### src/rtl/alu_issue_arbiter_pkg.sv
// Shared defines for the EXE-stage ALU and its two-slot issue arbiter.
// Word/opcode widths and ALU_* opcode bit indices are reused by ALU and the arbiter top.
package alu_issue_arbiter_pkg;

    localparam int SINGLE_WORD = 32;
    localparam int ALUOP       = 12;

    localparam int ARB_TAG_W = 4;
    localparam int ARB_CNT_W = 16;
    localparam int ARB_SLOTS = 2;

    localparam int ALU_ADD  = 0;
    localparam int ALU_SUB  = 1;
    localparam int ALU_SLT  = 2;
    localparam int ALU_SLTU = 3;
    localparam int ALU_AND  = 4;
    localparam int ALU_NOR  = 5;
    localparam int ALU_OR   = 6;
    localparam int ALU_XOR  = 7;
    localparam int ALU_SLL  = 8;
    localparam int ALU_SRL  = 9;
    localparam int ALU_SRA  = 10;
    localparam int ALU_LUI  = 11;

    typedef enum logic {
        SLOT0 = 1'b0,
        SLOT1 = 1'b1
    } slot_e;

    function automatic logic onehot_ok(input logic [ALUOP-1:0] op);
        int unsigned ones;
        ones = 0;
        for (int unsigned i = 0; i < ALUOP; i++) begin
            ones = ones + int'(op[i]);
        end
        return ones == 1;
    endfunction

endpackage

### src/rtl/alu_issue_arbiter_if.sv
// One issue slot: request channel into the shared ALU plus its result channel.
// master = requester/consumer side, slave = arbiter side.
interface alu_issue_arbiter_if #(
    parameter int DATA_W = 32,
    parameter int OP_W   = 12,
    parameter int TAG_W  = 4
);
    logic              req_valid;
    logic              req_ready;
    logic [DATA_W-1:0] req_src0;
    logic [DATA_W-1:0] req_src1;
    logic [OP_W-1:0]   req_aluop;
    logic [TAG_W-1:0]  req_tag;

    logic              res_valid;
    logic              res_ready;
    logic [DATA_W-1:0] res_data;
    logic              res_ov;
    logic [TAG_W-1:0]  res_tag;
    logic              res_err;

    modport master (
        output req_valid, req_src0, req_src1, req_aluop, req_tag, res_ready,
        input  req_ready, res_valid, res_data, res_ov, res_tag, res_err
    );

    modport slave (
        input  req_valid, req_src0, req_src1, req_aluop, req_tag, res_ready,
        output req_ready, res_valid, res_data, res_ov, res_tag, res_err
    );
endinterface

### src/rtl/ALU.sv
// Combinational EXE-stage ALU with a one-hot opcode; shift amount comes from alu_src0[4:0].
// overflow reports signed overflow for add and sub only.
module ALU
    import alu_issue_arbiter_pkg::*;
(
    input  logic [ALUOP-1:0]       aluop,
    input  logic [SINGLE_WORD-1:0] alu_src0,
    input  logic [SINGLE_WORD-1:0] alu_src1,
    output logic [SINGLE_WORD-1:0] aluso,
    output logic                   overflow
);
    localparam int MSB = SINGLE_WORD - 1;

    logic [SINGLE_WORD-1:0] sum;
    logic [SINGLE_WORD-1:0] diff;
    logic [4:0]             sa;

    always_comb begin
        sum  = alu_src0 + alu_src1;
        diff = alu_src0 - alu_src1;
        sa   = alu_src0[4:0];

        aluso = '0;
        if (aluop[ALU_ADD])  aluso = aluso | sum;
        if (aluop[ALU_SUB])  aluso = aluso | diff;
        if (aluop[ALU_SLT])  aluso = aluso | {{MSB{1'b0}}, $signed(alu_src0) < $signed(alu_src1)};
        if (aluop[ALU_SLTU]) aluso = aluso | {{MSB{1'b0}}, alu_src0 < alu_src1};
        if (aluop[ALU_AND])  aluso = aluso | (alu_src0 & alu_src1);
        if (aluop[ALU_NOR])  aluso = aluso | ~(alu_src0 | alu_src1);
        if (aluop[ALU_OR])   aluso = aluso | (alu_src0 | alu_src1);
        if (aluop[ALU_XOR])  aluso = aluso | (alu_src0 ^ alu_src1);
        if (aluop[ALU_SLL])  aluso = aluso | (alu_src1 << sa);
        if (aluop[ALU_SRL])  aluso = aluso | (alu_src1 >> sa);
        if (aluop[ALU_SRA])  aluso = aluso | $unsigned($signed(alu_src1) >>> sa);
        if (aluop[ALU_LUI])  aluso = aluso | {alu_src1[15:0], 16'h0000};

        overflow = (aluop[ALU_ADD] && (alu_src0[MSB] == alu_src1[MSB]) && (sum[MSB]  != alu_src0[MSB])) ||
                   (aluop[ALU_SUB] && (alu_src0[MSB] != alu_src1[MSB]) && (diff[MSB] != alu_src0[MSB]));
    end
endmodule

### src/rtl/alu_issue_arbiter_rr_arb2.sv
// Two-way round-robin arbiter: single eligible slot wins outright, a tie goes to prio.
// prio points away from the most recent winner.
module rr_arb2
    import alu_issue_arbiter_pkg::*;
(
    input  logic                 clk,
    input  logic                 resetn,
    input  logic [ARB_SLOTS-1:0] elig,
    output logic [ARB_SLOTS-1:0] grant
);
    slot_e prio;

    always_comb begin
        grant = elig;
        if (elig == 2'b11) begin
            grant = (prio == SLOT1) ? 2'b10 : 2'b01;
        end
    end

    always_ff @(posedge clk or negedge resetn) begin
        if (!resetn) begin
            prio <= SLOT0;
        end else if (grant[0]) begin
            prio <= SLOT1;
        end else if (grant[1]) begin
            prio <= SLOT0;
        end
    end
endmodule

### src/rtl/alu_issue_arbiter.sv
// Shares one ALU between two issue slots; each slot owns a one-deep result register
// drained by its own valid/ready channel, plus a saturating contention counter.
module alu_issue_arbiter
    import alu_issue_arbiter_pkg::*;
#(
    parameter int DATA_W = SINGLE_WORD,
    parameter int OP_W   = ALUOP,
    parameter int TAG_W  = ARB_TAG_W,
    parameter int CNT_W  = ARB_CNT_W
) (
    input  logic                 clk,
    input  logic                 resetn,
    alu_issue_arbiter_if.slave   slot0,
    alu_issue_arbiter_if.slave   slot1,
    output logic [CNT_W-1:0]     conflict_cnt
);
    logic [ARB_SLOTS-1:0] req_valid;
    logic [ARB_SLOTS-1:0] res_ready;
    logic [ARB_SLOTS-1:0] elig;
    logic [ARB_SLOTS-1:0] grant;
    logic [ARB_SLOTS-1:0] op_err;
    logic [ARB_SLOTS-1:0] load_ov;

    logic [DATA_W-1:0] src0  [ARB_SLOTS];
    logic [DATA_W-1:0] src1  [ARB_SLOTS];
    logic [OP_W-1:0]   aluop [ARB_SLOTS];
    logic [TAG_W-1:0]  tag   [ARB_SLOTS];

    logic [ARB_SLOTS-1:0] res_valid_q;
    logic [ARB_SLOTS-1:0] res_ov_q;
    logic [ARB_SLOTS-1:0] res_err_q;
    logic [DATA_W-1:0]    res_data_q [ARB_SLOTS];
    logic [TAG_W-1:0]     res_tag_q  [ARB_SLOTS];

    logic [OP_W-1:0]   alu_op;
    logic [DATA_W-1:0] alu_src0;
    logic [DATA_W-1:0] alu_src1;
    logic [DATA_W-1:0] aluso;
    logic              alu_ov;

    assign req_valid = {slot1.req_valid, slot0.req_valid};
    assign res_ready = {slot1.res_ready, slot0.res_ready};
    assign src0[0]   = slot0.req_src0;
    assign src0[1]   = slot1.req_src0;
    assign src1[0]   = slot0.req_src1;
    assign src1[1]   = slot1.req_src1;
    assign aluop[0]  = slot0.req_aluop;
    assign aluop[1]  = slot1.req_aluop;
    assign tag[0]    = slot0.req_tag;
    assign tag[1]    = slot1.req_tag;

    // Gating with resetn keeps both ready outputs low throughout reset.
    assign elig = req_valid & (~res_valid_q | res_ready) & {ARB_SLOTS{resetn}};

    rr_arb2 u_arb (
        .clk    (clk),
        .resetn (resetn),
        .elig   (elig),
        .grant  (grant)
    );

    always_comb begin
        alu_op   = grant[1] ? aluop[1] : aluop[0];
        alu_src0 = grant[1] ? src0[1]  : src0[0];
        alu_src1 = grant[1] ? src1[1]  : src1[0];
    end

    ALU u_alu (
        .aluop    (alu_op),
        .alu_src0 (alu_src0),
        .alu_src1 (alu_src1),
        .aluso    (aluso),
        .overflow (alu_ov)
    );

    always_comb begin
        op_err  = '0;
        load_ov = '0;
        for (int unsigned i = 0; i < ARB_SLOTS; i++) begin
            op_err[i]  = !onehot_ok(aluop[i]);
            load_ov[i] = !op_err[i] && alu_ov && (aluop[i][ALU_ADD] || aluop[i][ALU_SUB]);
        end
    end

    always_ff @(posedge clk or negedge resetn) begin
        if (!resetn) begin
            res_valid_q <= '0;
            res_ov_q    <= '0;
            res_err_q   <= '0;
            for (int unsigned i = 0; i < ARB_SLOTS; i++) begin
                res_data_q[i] <= '0;
                res_tag_q[i]  <= '0;
            end
        end else begin
            for (int unsigned i = 0; i < ARB_SLOTS; i++) begin
                if (grant[i]) begin
                    res_valid_q[i] <= 1'b1;
                    res_data_q[i]  <= op_err[i] ? '0 : aluso;
                    res_ov_q[i]    <= load_ov[i];
                    res_err_q[i]   <= op_err[i];
                    res_tag_q[i]   <= tag[i];
                end else if (res_ready[i]) begin
                    res_valid_q[i] <= 1'b0;
                end
            end
        end
    end

    always_ff @(posedge clk or negedge resetn) begin
        if (!resetn) begin
            conflict_cnt <= '0;
        end else if ((&req_valid) && (^grant) && (conflict_cnt != '1)) begin
            conflict_cnt <= conflict_cnt + CNT_W'(1);
        end
    end

    assign slot0.req_ready = grant[0];
    assign slot1.req_ready = grant[1];
    assign slot0.res_valid = res_valid_q[0];
    assign slot1.res_valid = res_valid_q[1];
    assign slot0.res_data  = res_data_q[0];
    assign slot1.res_data  = res_data_q[1];
    assign slot0.res_ov    = res_ov_q[0];
    assign slot1.res_ov    = res_ov_q[1];
    assign slot0.res_tag   = res_tag_q[0];
    assign slot1.res_tag   = res_tag_q[1];
    assign slot0.res_err   = res_err_q[0];
    assign slot1.res_err   = res_err_q[1];
endmodule
### src/flat_wrapper.sv
// flat-port wrapper written by rule: the top's interface ports become plain ports
module alu_issue_arbiter_flat import alu_issue_arbiter_pkg::*;
#(
    parameter int DATA_W = SINGLE_WORD,
    parameter int OP_W   = ALUOP,
    parameter int TAG_W  = ARB_TAG_W,
    parameter int CNT_W  = ARB_CNT_W
)
  (clk, resetn, conflict_cnt, slot0_req_valid, slot0_req_src0, slot0_req_src1, slot0_req_aluop, slot0_req_tag, slot0_res_ready, slot0_req_ready, slot0_res_valid, slot0_res_data, slot0_res_ov, slot0_res_tag, slot0_res_err, slot1_req_valid, slot1_req_src0, slot1_req_src1, slot1_req_aluop, slot1_req_tag, slot1_res_ready, slot1_req_ready, slot1_res_valid, slot1_res_data, slot1_res_ov, slot1_res_tag, slot1_res_err);
  alu_issue_arbiter_if #(.DATA_W(DATA_W), .OP_W(OP_W), .TAG_W(TAG_W)) slot0_i ();
  alu_issue_arbiter_if #(.DATA_W(DATA_W), .OP_W(OP_W), .TAG_W(TAG_W)) slot1_i ();
  input  logic clk;
  input  logic resetn;
  output logic [CNT_W-1:0] conflict_cnt;
  input wire logic [$bits(slot0_i.req_valid)-1:0] slot0_req_valid;
  input wire logic [$bits(slot0_i.req_src0)-1:0] slot0_req_src0;
  input wire logic [$bits(slot0_i.req_src1)-1:0] slot0_req_src1;
  input wire logic [$bits(slot0_i.req_aluop)-1:0] slot0_req_aluop;
  input wire logic [$bits(slot0_i.req_tag)-1:0] slot0_req_tag;
  input wire logic [$bits(slot0_i.res_ready)-1:0] slot0_res_ready;
  output wire logic [$bits(slot0_i.req_ready)-1:0] slot0_req_ready;
  output wire logic [$bits(slot0_i.res_valid)-1:0] slot0_res_valid;
  output wire logic [$bits(slot0_i.res_data)-1:0] slot0_res_data;
  output wire logic [$bits(slot0_i.res_ov)-1:0] slot0_res_ov;
  output wire logic [$bits(slot0_i.res_tag)-1:0] slot0_res_tag;
  output wire logic [$bits(slot0_i.res_err)-1:0] slot0_res_err;
  input wire logic [$bits(slot1_i.req_valid)-1:0] slot1_req_valid;
  input wire logic [$bits(slot1_i.req_src0)-1:0] slot1_req_src0;
  input wire logic [$bits(slot1_i.req_src1)-1:0] slot1_req_src1;
  input wire logic [$bits(slot1_i.req_aluop)-1:0] slot1_req_aluop;
  input wire logic [$bits(slot1_i.req_tag)-1:0] slot1_req_tag;
  input wire logic [$bits(slot1_i.res_ready)-1:0] slot1_res_ready;
  output wire logic [$bits(slot1_i.req_ready)-1:0] slot1_req_ready;
  output wire logic [$bits(slot1_i.res_valid)-1:0] slot1_res_valid;
  output wire logic [$bits(slot1_i.res_data)-1:0] slot1_res_data;
  output wire logic [$bits(slot1_i.res_ov)-1:0] slot1_res_ov;
  output wire logic [$bits(slot1_i.res_tag)-1:0] slot1_res_tag;
  output wire logic [$bits(slot1_i.res_err)-1:0] slot1_res_err;
  assign slot0_i.req_valid = slot0_req_valid;
  assign slot0_i.req_src0 = slot0_req_src0;
  assign slot0_i.req_src1 = slot0_req_src1;
  assign slot0_i.req_aluop = slot0_req_aluop;
  assign slot0_i.req_tag = slot0_req_tag;
  assign slot0_i.res_ready = slot0_res_ready;
  assign slot0_req_ready = slot0_i.req_ready;
  assign slot0_res_valid = slot0_i.res_valid;
  assign slot0_res_data = slot0_i.res_data;
  assign slot0_res_ov = slot0_i.res_ov;
  assign slot0_res_tag = slot0_i.res_tag;
  assign slot0_res_err = slot0_i.res_err;
  assign slot1_i.req_valid = slot1_req_valid;
  assign slot1_i.req_src0 = slot1_req_src0;
  assign slot1_i.req_src1 = slot1_req_src1;
  assign slot1_i.req_aluop = slot1_req_aluop;
  assign slot1_i.req_tag = slot1_req_tag;
  assign slot1_i.res_ready = slot1_res_ready;
  assign slot1_req_ready = slot1_i.req_ready;
  assign slot1_res_valid = slot1_i.res_valid;
  assign slot1_res_data = slot1_i.res_data;
  assign slot1_res_ov = slot1_i.res_ov;
  assign slot1_res_tag = slot1_i.res_tag;
  assign slot1_res_err = slot1_i.res_err;
  alu_issue_arbiter #(.DATA_W(DATA_W), .OP_W(OP_W), .TAG_W(TAG_W), .CNT_W(CNT_W)) u_core (.clk(clk), .resetn(resetn), .slot0(slot0_i), .slot1(slot1_i), .conflict_cnt(conflict_cnt));
endmodule
### config.mk
export PLATFORM = ihp-sg13g2
export DESIGN_NAME = alu_issue_arbiter_flat
export DESIGN_NICKNAME = d
export VERILOG_FILES = /design/src/rtl/alu_issue_arbiter_pkg.sv /design/src/rtl/alu_issue_arbiter_if.sv /design/src/rtl/ALU.sv /design/src/rtl/alu_issue_arbiter_rr_arb2.sv /design/src/rtl/alu_issue_arbiter.sv /design/src/flat_wrapper.sv
export SDC_FILE = /design/constraint.sdc
export NUM_CORES = 1
export LEC_CHECK = 0
export ABC_AREA = 1
export BUFFER_PORTS_ARGS = -buffer_cell sg13g2_buf_2
export CAP_MARGIN = 25
export CORE_UTILIZATION = 50
export DETAILED_ROUTE_END_ITERATION = 10
export PLACE_DENSITY = 0.76
export SLEW_MARGIN = 40
export SYNTH_ARGS = -nofsm -noshare
export SYNTH_HDL_FRONTEND = slang
export SYNTH_SLANG_ARGS = --single-unit
### constraint.sdc
create_clock -name clk -period 9.83 [get_ports clk]
set_input_delay 0.983 -clock clk [delete_from_list [all_inputs] [get_ports clk]]
set_output_delay 0.983 -clock clk [all_outputs]
set_load 0.03 [all_outputs]
==> results of run 1 <==
## critical path: cells and delay by family
family                 cells  cell delay [ns]
AND/OR/NAND/NOR           31             2.66
AO/OA/AOI/OAI              8             1.05
buffers and inverters      3             0.38
## per-layer routing
layer	track usage, %	up-vias
Metal5	0.2232	-
Metal4	1.520	42
Metal3	23.54	1028
Metal2	35.32	7214
Metal1	-	7418
## metrics by stage
step                      hold WS [ns]  instance area [um2]  power (mW)  setup WS (ns)
after global routing            0.3061                24820       1.704          4.542
after floorplan                 0.2794                22010       1.052          5.500
after detailed placement        0.2817                24070       1.251          4.716
after global placement          0.2764                24070       1.240          4.833
after CTS                       0.2920                24820       1.610          5.022
final                           0.2942                24820       1.631          4.893
## placed cells by master, fill, tap and decap left out, drive strengths merged, types with 10 or more instances in the layout
master / n
nand4: 17
xnor2: 44
nor4: 13
a21oi: 117
inv: 234
nand2: 474
dfrbpq: 95
nor2: 243
nand2b: 106
nor3: 20
o21ai: 295
and2: 11
buf: 431
nand3: 121
a22oi: 26
a221oi: 54
nor2b: 10
mux2: 22
## state kept, by name, indices dropped and copies added, names as in the netlist
signal,count
u_core.res_err_q,2
u_core.res_valid_q,2
u_core.u_arb.prio,1
u_core.slot1.res_data,32
u_core.slot1.res_tag,4
u_core.slot0.res_tag,4
u_core.slot0.res_data,32
u_core.res_ov_q,2
u_core.conflict_cnt,16
## area by class of cell
class | count | area share, %
inverter | 233 | 5.461
clock buffer | 17 | 3.019
sequential | 95 | 18.75
timing repair buffer | 414 | 14.01
multi-input combinational | 1597 | 58.74
clock inverter | 1 | 0.02193
## report_power, final
group / switching [mW] / internal [mW]
Sequential: 0.0146 / 0.563
Combinational: 0.472 / 0.223
Clock: 0.114 / 0.244
## cell families after synthesis
| kind of cell | share of synthesized area, % |
|---|---|
| AOI/OAI and AO/OA | 22.30 |
| xor gates and xnor gates | 3.232 |
| buffers and inverters | 12.60 |
| DFF | 21.15 |
| muxes | 1.814 |
| and+or+nand+nor | 38.90 |
## worst paths after layout
| kind | start | to | depth (start not counted) |
|---|---|---|---|
| max | slot1_req_valid | u_core.slot1.res_data[28] | 42 |
| min reg2reg | u_core.slot1.res_data[7] | u_core.slot1.res_data[7] | 2 |
| max reg2reg | u_core.res_valid_q[1] | u_core.slot1.res_data[28] | 40 |
| max in group asynchronous | resetn | u_core.slot1.res_data[10] | 6 |
| min | u_core.slot1.res_data[7] | u_core.slot1.res_data[7] | 2 |
| min in group asynchronous | resetn | u_core.conflict_cnt[1] | 2 |
==> results.py, run 1 <==
metrics = {
    "status": {
        "run_status": "finished, violations left",
        "violations": "max-fanout violations",
    },
    "route": {
        "vias": 15702,
        "drt-metal2-wl_um": 30690,
        "wl_per_cell_um": 29.73,
        "dr.pass1.iters": 5,
        "ant_nets": 0,
        "viasPerCell": 6.662,
        "highest_layer": "Metal5",
        "metal4WireLength_um": 7638,
        "metal3_length_um": 31250,
        "drt_iter0_markers": 1579,
        "drc": 0,
        "routed_wl_um": 70060,
    },
    "sta": {
        "setup-violations-final": 0,
        "fmax_mhz": 202.6,
        "tns_ns": 0,
        "slew_headroom_pct": 70.11,
        "rsz0062_at_grt": "false",
        "drv_fanout": 1,
        "drv_slew": 0,
        "period_share_pct": 50.22,
        "min_period_ns": 4.937,
        "fin_skew_ns": 0.01208,
        "tightest_slew_ns": 0.7496,
        "hold_violations": 0,
    },
    "setup_path": {
        "reg2reg_slack_ns": 5.50,
        "crit_arrival_ns": 5.11,
        "endpoint_kind": "flip-flop",
        "path_max_fanout": 8,
        "critPathKind": "in2reg",
        "cp_common_cell": "nand2_2",
        "max_stage_delay_ns": 0.31,
        "start_kind": "input pin",
        "critPathSlowestCell": "nand2_1",
        "cp.required_ns": 10.00,
    },
    "layout": {
        "drive_above_1_share_pct": 18.50,
        "final_util_pct": 57.05,
        "multi_input_area_um2": 14580,
        "n_antenna_cell": 0,
        "fin_nets": 2524,
        "area_delta_synth_final_pct": 12.80,
        "instances_no_fill": 2357,
        "regArea_um2": 4654,
        "nFillCells": 2647,
    },
    "yosys": {
        "syn_inst": 2051,
        "synth-main-ff-cell": "dfrbpq_1",
        "synth_cell_type_count": 35,
        "yosysMostFrequentCell": "nand2_1",
        "yosysTopAreaCell": "dfrbpq_1",
        "yosysTopAreaCellShare_pct": 21.15,
        "synth_nets": 2217,
        "synth.area.top_cells": "dfrbpq_1 (21%), nand2_1 (13%), o21ai_1 (12%), nor2_1 (6.9%), nand3_1 (5.0%)",
        "synthesis.area_um2": 22010,
        "synth_common_cells": "nand2_1 (394), o21ai_1 (295), nor2_1 (209), inv_1 (199), nand3_1 (121)",
        "postSynthAreaPerCell_um2": 10.73,
        "yosysSeqAreaShare_pct": 21.15,
        "synth-seq-cells": 95,
        "synth_warnings": 1,
    },
    "global_routing": {
        "grt_usage_pct": 14.84,
        "grt.overflow.total": 0,
        "antenna_found_initial": 0,
        "grt_pass1_vias": 14617,
        "grt_pass1_wl_um": 102100,
        "grt_max_degree": 17,
    },
    "job": {
        "maxCapViolCount": 0,
    },
    "die": {
        "start_util_pct": 50.58,
        "pin_count": 262,
        "num_tap_cells": 0,
        "die_w_um": 244.8,
        "die_y_um": 244.8,
        "num_rows": 55,
        "design.die.area_um2": 59920,
        "core_area_um2": 43510,
    },
    "power_and_ir_drop": {
        "power_density_nw_per_um2": 65.72,
        "p_leak_nw": 1270,
        "max-vdd-ir-drop_v": 0.002080,
    },
    "cts": {
        "cts_tree": "built",
        "cts_setup_buffers": 0,
        "ctsHoldBuffers": 0,
        "cts_buffers": 17,
        "cts_root_buffer": "buf_8",
        "cts_resized": 0,
        "clkLatencyLatePin_ns": 0.30,
        "cts.path.max_buffers": 2,
        "h-tree-depth": 4,
        "clk_pin_slew_ns": 0.03,
        "clock-sinks": 95,
    },
    "placed_design": {
        "place_congestion": 0.6420,
        "dpl.cell_count": 2339,
        "hpwl_um": 59810,
        "port_buffers": 261,
    },
    "hold_path": {
        "hold_path_class": "reg2reg",
    },
}
No activity file was read; power rests on OpenSTA's default activity.
==> run 2, diff against run 1 <==
==> constraint.sdc (replaced) <==
create_clock -name clk -period 4.6 [get_ports clk]
set_input_delay 0.46 -clock clk [delete_from_list [all_inputs] [get_ports clk]]
set_output_delay 0.46 -clock clk [all_outputs]
set_load 0.03 [all_outputs]
==> results.py, run 2 (synthesis results as in run 1) <==
metrics = {
    "sta": {
        "min_period_ns": 4.256,
        "drv_slew": 0,
        "tightest_slew_ns": 0.6555,
        "setup-violations-final": 0,
        "drv_fanout": 1,
        "tns_ns": 0,
        "period_share_pct": 92.53,
        "fmax_mhz": 234.9,
        "fin_skew_ns": 0.01052,
        "rsz0062_at_grt": "false",
        "slew_headroom_pct": 73.86,
        "hold_violations": 0,
    },
    "global_routing": {
        "antenna_found_initial": 0,
        "grt_max_degree": 17,
        "grt_pass1_wl_um": 103100,
        "grt.overflow.total": 0,
        "grt_pass1_vias": 14652,
        "grt_usage_pct": 14.95,
    },
    "cts": {
        "cts.path.max_buffers": 2,
        "cts_buffers": 17,
        "ctsHoldBuffers": 0,
        "clk_pin_slew_ns": 0.03,
        "cts_tree": "built",
        "clkLatencyLatePin_ns": 0.30,
        "h-tree-depth": 4,
        "clock-sinks": 95,
        "cts_root_buffer": "buf_8",
        "cts_setup_buffers": 0,
        "cts_resized": 0,
    },
    "route": {
        "vias": 15561,
        "drc": 0,
        "wl_per_cell_um": 29.80,
        "routed_wl_um": 70590,
        "metal3_length_um": 31730,
        "drt-metal2-wl_um": 31270,
        "viasPerCell": 6.569,
        "drt_iter0_markers": 1452,
        "metal4WireLength_um": 7295,
        "ant_nets": 0,
        "dr.pass1.iters": 6,
    },
    "setup_path": {
        "max_stage_delay_ns": 0.24,
        "start_kind": "input pin",
        "cp_num_cells": 45,
        "crit_buf_inv": 4,
        "endpoint_kind": "flip-flop",
        "critPathSlowestCell": "nand2_2",
        "critPathKind": "in2reg",
        "path_max_fanout": 8,
        "cp_common_cell": "nand2_2",
        "cp_top_family": "simple AND/OR/NAND/NOR gates",
        "reg2reg_depth": 43,
        "crit_arrival_ns": 4.43,
        "cp.required_ns": 4.78,
    },
    "layout": {
        "instances_no_fill": 2369,
        "drive_above_1_share_pct": 18.57,
        "area_delta_synth_final_pct": 13.23,
        "n_antenna_cell": 0,
        "mostFrequentLayoutCell": "nand2_1",
        "fin_nets": 2536,
        "layout_common_cells": "nand2_1 (394), o21ai_1 (295), buf_2 (265)",
    },
    "placed_design": {
        "hpwl_um": 60240,
        "port_buffers": 261,
        "place_congestion": 0.6954,
        "dpl.cell_count": 2351,
    },
    "status": {
        "violations": "max-fanout violations",
        "run_status": "finished, violations left",
    },
    "die": {
        "start_util_pct": 50.58,
        "design.die.area_um2": 59920,
        "num_rows": 55,
        "die_y_um": 244.8,
        "pin_count": 262,
        "die_w_um": 244.8,
        "num_tap_cells": 0,
        "core_area_um2": 43510,
    },
    "power_and_ir_drop": {
        "p_leak_nw": 1271,
        "power_density_nw_per_um2": 140.4,
        "max-vdd-ir-drop_v": 0.003872,
    },
    "hold_path": {
        "hold_path_class": "reg2reg",
        "hold_path_depth": 2,
    },
    "job": {
        "maxCapViolCount": 0,
    },
}
-- run 2: cell types whose count changed in the layout (fill, tap and decap cells not counted) --
cell	change
buf_1	+8
buf_2	+4
-- run 2: tightest hold or removal path, delay by kind of cell (launching register included) --
kind | cells | cell delay (ns)
and+or+nand+nor | 1 | 0.04
AOI/OAI and AO/OA | 1 | 0.04
DFF | 1 | 0.18
-- run 2: final cells by class --
class,count,area [um2]
multi-input combinational,1597,14580
inverter,233,1355
fill,2609,18590
clock inverter,1,5.443
sequential,95,4654
clock buffer,17,749.3
timing repair buffer,426,3573
-- run 2: final timing paths --
check / from / to / slack, ns
min: u_core.slot0.res_data[24] / u_core.slot0.res_data[24] / 0.29
max reg2reg: u_core.res_valid_q[1] / u_core.slot1.res_data[31] / 0.48
min reg2reg: u_core.slot0.res_data[24] / u_core.slot0.res_data[24] / 0.29
min in group asynchronous: resetn / u_core.conflict_cnt[3] / 0.39
max in group asynchronous: resetn / u_core.slot1.res_data[6] / 3.47
max: resetn / u_core.slot1.res_data[31] / 0.34
-- run 2: report_power, final --
part / total [mW] / switching (mW) / internal, mW
clock: 0.773 / 0.252 / 0.521
sequential: 1.23 / 0.0310 / 1.20
combinational: 1.49 / 1.01 / 0.479
total: 3.50 / 1.29 / 2.20
-- run 2: per-layer routing --
layer   global-route usage (%)  part of all wire, %
Metal4                   1.629                   10
Metal5                 0.05874                 0.42
Metal2                   35.45                   44
Metal3                   23.91                   45
-- run 2: metrics by stage --
step	area [um2]	utilization (%)	hold slack [ns]	setup WS (ns)	total power [mW]
2_1_floorplan	22010	-	0.2794	1.024	2.247
3_3_place_gp	24160	55.53	0.2779	0.3335	2.652
3_5_place_dp	24160	55.53	0.2806	0.1786	2.682
4_1_cts	24920	57.26	0.2933	0.4719	3.456
5_1_grt	24920	57.26	0.3079	0.04704	3.656
6_report	24920	57.26	0.2885	0.3435	3.499
==> run 3, diff against run 2 <==
--- a/config.mk
+++ b/config.mk
@@ -8,9 +8,11 @@
 export ABC_AREA = 1
 export BUFFER_PORTS_ARGS = -buffer_cell sg13g2_buf_2
 export CAP_MARGIN = 25
+export CORE_ASPECT_RATIO = 1.5
 export CORE_UTILIZATION = 50
 export DETAILED_ROUTE_END_ITERATION = 10
 export PLACE_DENSITY = 0.76
+export SETUP_SLACK_MARGIN = 0.05
 export SLEW_MARGIN = 40
 export SYNTH_ARGS = -nofsm -noshare
 export SYNTH_HDL_FRONTEND = slang
==> results.py, run 3 (synthesis results as in run 1) <==
metrics = {
    "status": {
        "run_status": "finished clean",
    },
    "setup_path": {
        "reg2reg_from": "u_core.u_arb.prio",
        "start_kind": "input pin",
        "path_max_fanout": 8,
        "worstSetupStartpoint": "resetn",
        "endpoint_kind": "flip-flop",
        "cp_common_cell": "nand2_2",
        "critPathKind": "in2reg",
        "critPathSlowestCell": "nand2_2",
        "max_stage_delay_ns": 0.18,
        "cp.required_ns": 4.77,
        "crit_arrival_ns": 4.23,
    },
    "global_routing": {
        "grt_usage_pct": 15.73,
        "antenna_found_initial": 0,
        "grt_max_degree": 9,
        "grt_pass1_vias": 14655,
        "grt.overflow.total": 0,
        "grt_pass1_wl_um": 106500,
    },
    "die": {
        "design.die.area_um2": 60220,
        "die_y_um": 291.9,
        "core_area_um2": 43280,
        "start_util_pct": 50.85,
        "pin_count": 262,
        "num_rows": 67,
        "die_w_um": 206.3,
        "num_tap_cells": 0,
    },
    "route": {
        "vias": 16125,
        "routed_wl_um": 73740,
        "wl_per_cell_um": 31.02,
        "drt-metal2-wl_um": 32710,
        "metal4WireLength_um": 13480,
        "dr.pass1.iters": 5,
        "drc": 0,
        "viasPerCell": 6.784,
        "ant_nets": 0,
        "drt_iter0_markers": 1979,
        "metal3_length_um": 27280,
    },
    "placed_design": {
        "place_congestion": 0.6595,
        "hpwl_um": 64070,
        "port_buffers": 261,
    },
    "cts": {
        "cts.path.max_buffers": 3,
        "cts_resized": 0,
        "clk_pin_slew_ns": 0.03,
        "h-tree-depth": 4,
        "cts_tree": "built",
        "cts_root_buffer": "buf_8",
        "ctsHoldBuffers": 0,
        "clkLatencyLatePin_ns": 0.28,
        "clock-sinks": 95,
        "cts_setup_buffers": 0,
        "cts_buffers": 25,
    },
    "layout": {
        "fin_nets": 2544,
        "layout_common_cells": "nand2_1 (394), o21ai_1 (295), buf_2 (264)",
        "n_antenna_cell": 0,
        "mostFrequentLayoutCell": "nand2_1",
        "drive_above_1_share_pct": 18.85,
        "area_delta_synth_final_pct": 13.36,
    },
    "power_and_ir_drop": {
        "p_seq_share_pct": 35.0,
        "intPower_mw": 2.208,
        "switching_share_pct": 37.41,
        "clkPwrFrac_pct": 21.9,
        "switchingPower_mw": 1.320,
        "power_density_nw_per_um2": 141.5,
        "combPwrFrac_pct": 43.1,
        "max-vdd-ir-drop_v": 0.002797,
        "p_leak_nw": 1254,
    },
    "sta": {
        "hold_violations": 0,
        "setup-violations-final": 0,
        "slew_headroom_pct": 75.62,
        "drv_fanout": 0,
        "rsz0062_at_grt": "false",
        "min_period_ns": 4.064,
        "holdWs_ns": 0.2895,
        "drv_slew": 0,
        "tns_ns": 0,
        "fmax_mhz": 246.1,
        "tightest_slew_ns": 0.6112,
        "period_share_pct": 88.34,
        "fin_skew_ns": 0.004533,
    },
    "job": {
        "maxCapViolCount": 0,
    },
    "hold_path": {
        "hold_path_class": "reg2reg",
        "hp-start": "u_core.slot0.res_data[6]",
    },
}
==> run 3: final timing paths <==
kind	to	slack (ns)	cells after the start
setup / recovery	u_core.res_ov_q[1]	0.54	51
hold reg to reg	u_core.slot0.res_data[6]	0.29	2
hold / removal	u_core.slot0.res_data[6]	0.29	2
setup reg to reg	u_core.slot1.res_data[30]	0.62	52
min in group asynchronous	u_core.slot1.res_tag[3]	0.43	1
max in group asynchronous	u_core.slot0.res_data[29]	2.86	6
==> run 3: power by group through the flow <==
stage,Clock (mW),Combinational (mW),Sequential (mW)
CTS,0.772,1.47,1.24
floorplan,0,0.946,1.30
detailed placement,0,1.47,1.24
global route,0.810,1.64,1.24
finish,0.772,1.52,1.24
global placement,0,1.45,1.24
==> run 3: layer usage <==
layer	vias up	GRT usage (%)	part of all wire, %
Metal5	-	0	0.37
Metal4	67	5.100	18
Metal3	1345	20.20	37
Metal2	7239	40.17	44
Metal1	7474	-	-
==> run 3: cell type report <==
class                      count  area [um2]
fill                        2613       18330
timing repair buffer         426        3587
multi-input combinational   1597       14580
clock inverter                 1       5.443
clock buffer                  25       763.9
inverter                     233        1355
sequential                    95        4654
==> run 3: critical path: cells and delay by family <==
kind                      cells  cell delay [ns]
AOI/OAI and AO/OA             4             0.48
xor gates and xnor gates      1             0.10
buffers and inverters         3             0.30
and+or+nand+nor              43             2.91
==> run 3: stage by stage <==
stage	cell area, um2	setup slack (ns)	total power [mW]	utilization [%]	std cells
6_report	24940	0.5364	3.529	57.64	2377
5_1_grt	24940	0.2435	3.689	57.64	2377
4_1_cts	24940	0.6680	3.482	57.64	2377
3_5_place_dp	24180	0.3766	2.712	55.86	2351
3_3_place_gp	24180	0.5449	2.689	55.86	2351
2_1_floorplan	22010	1.024	2.247	-	2051
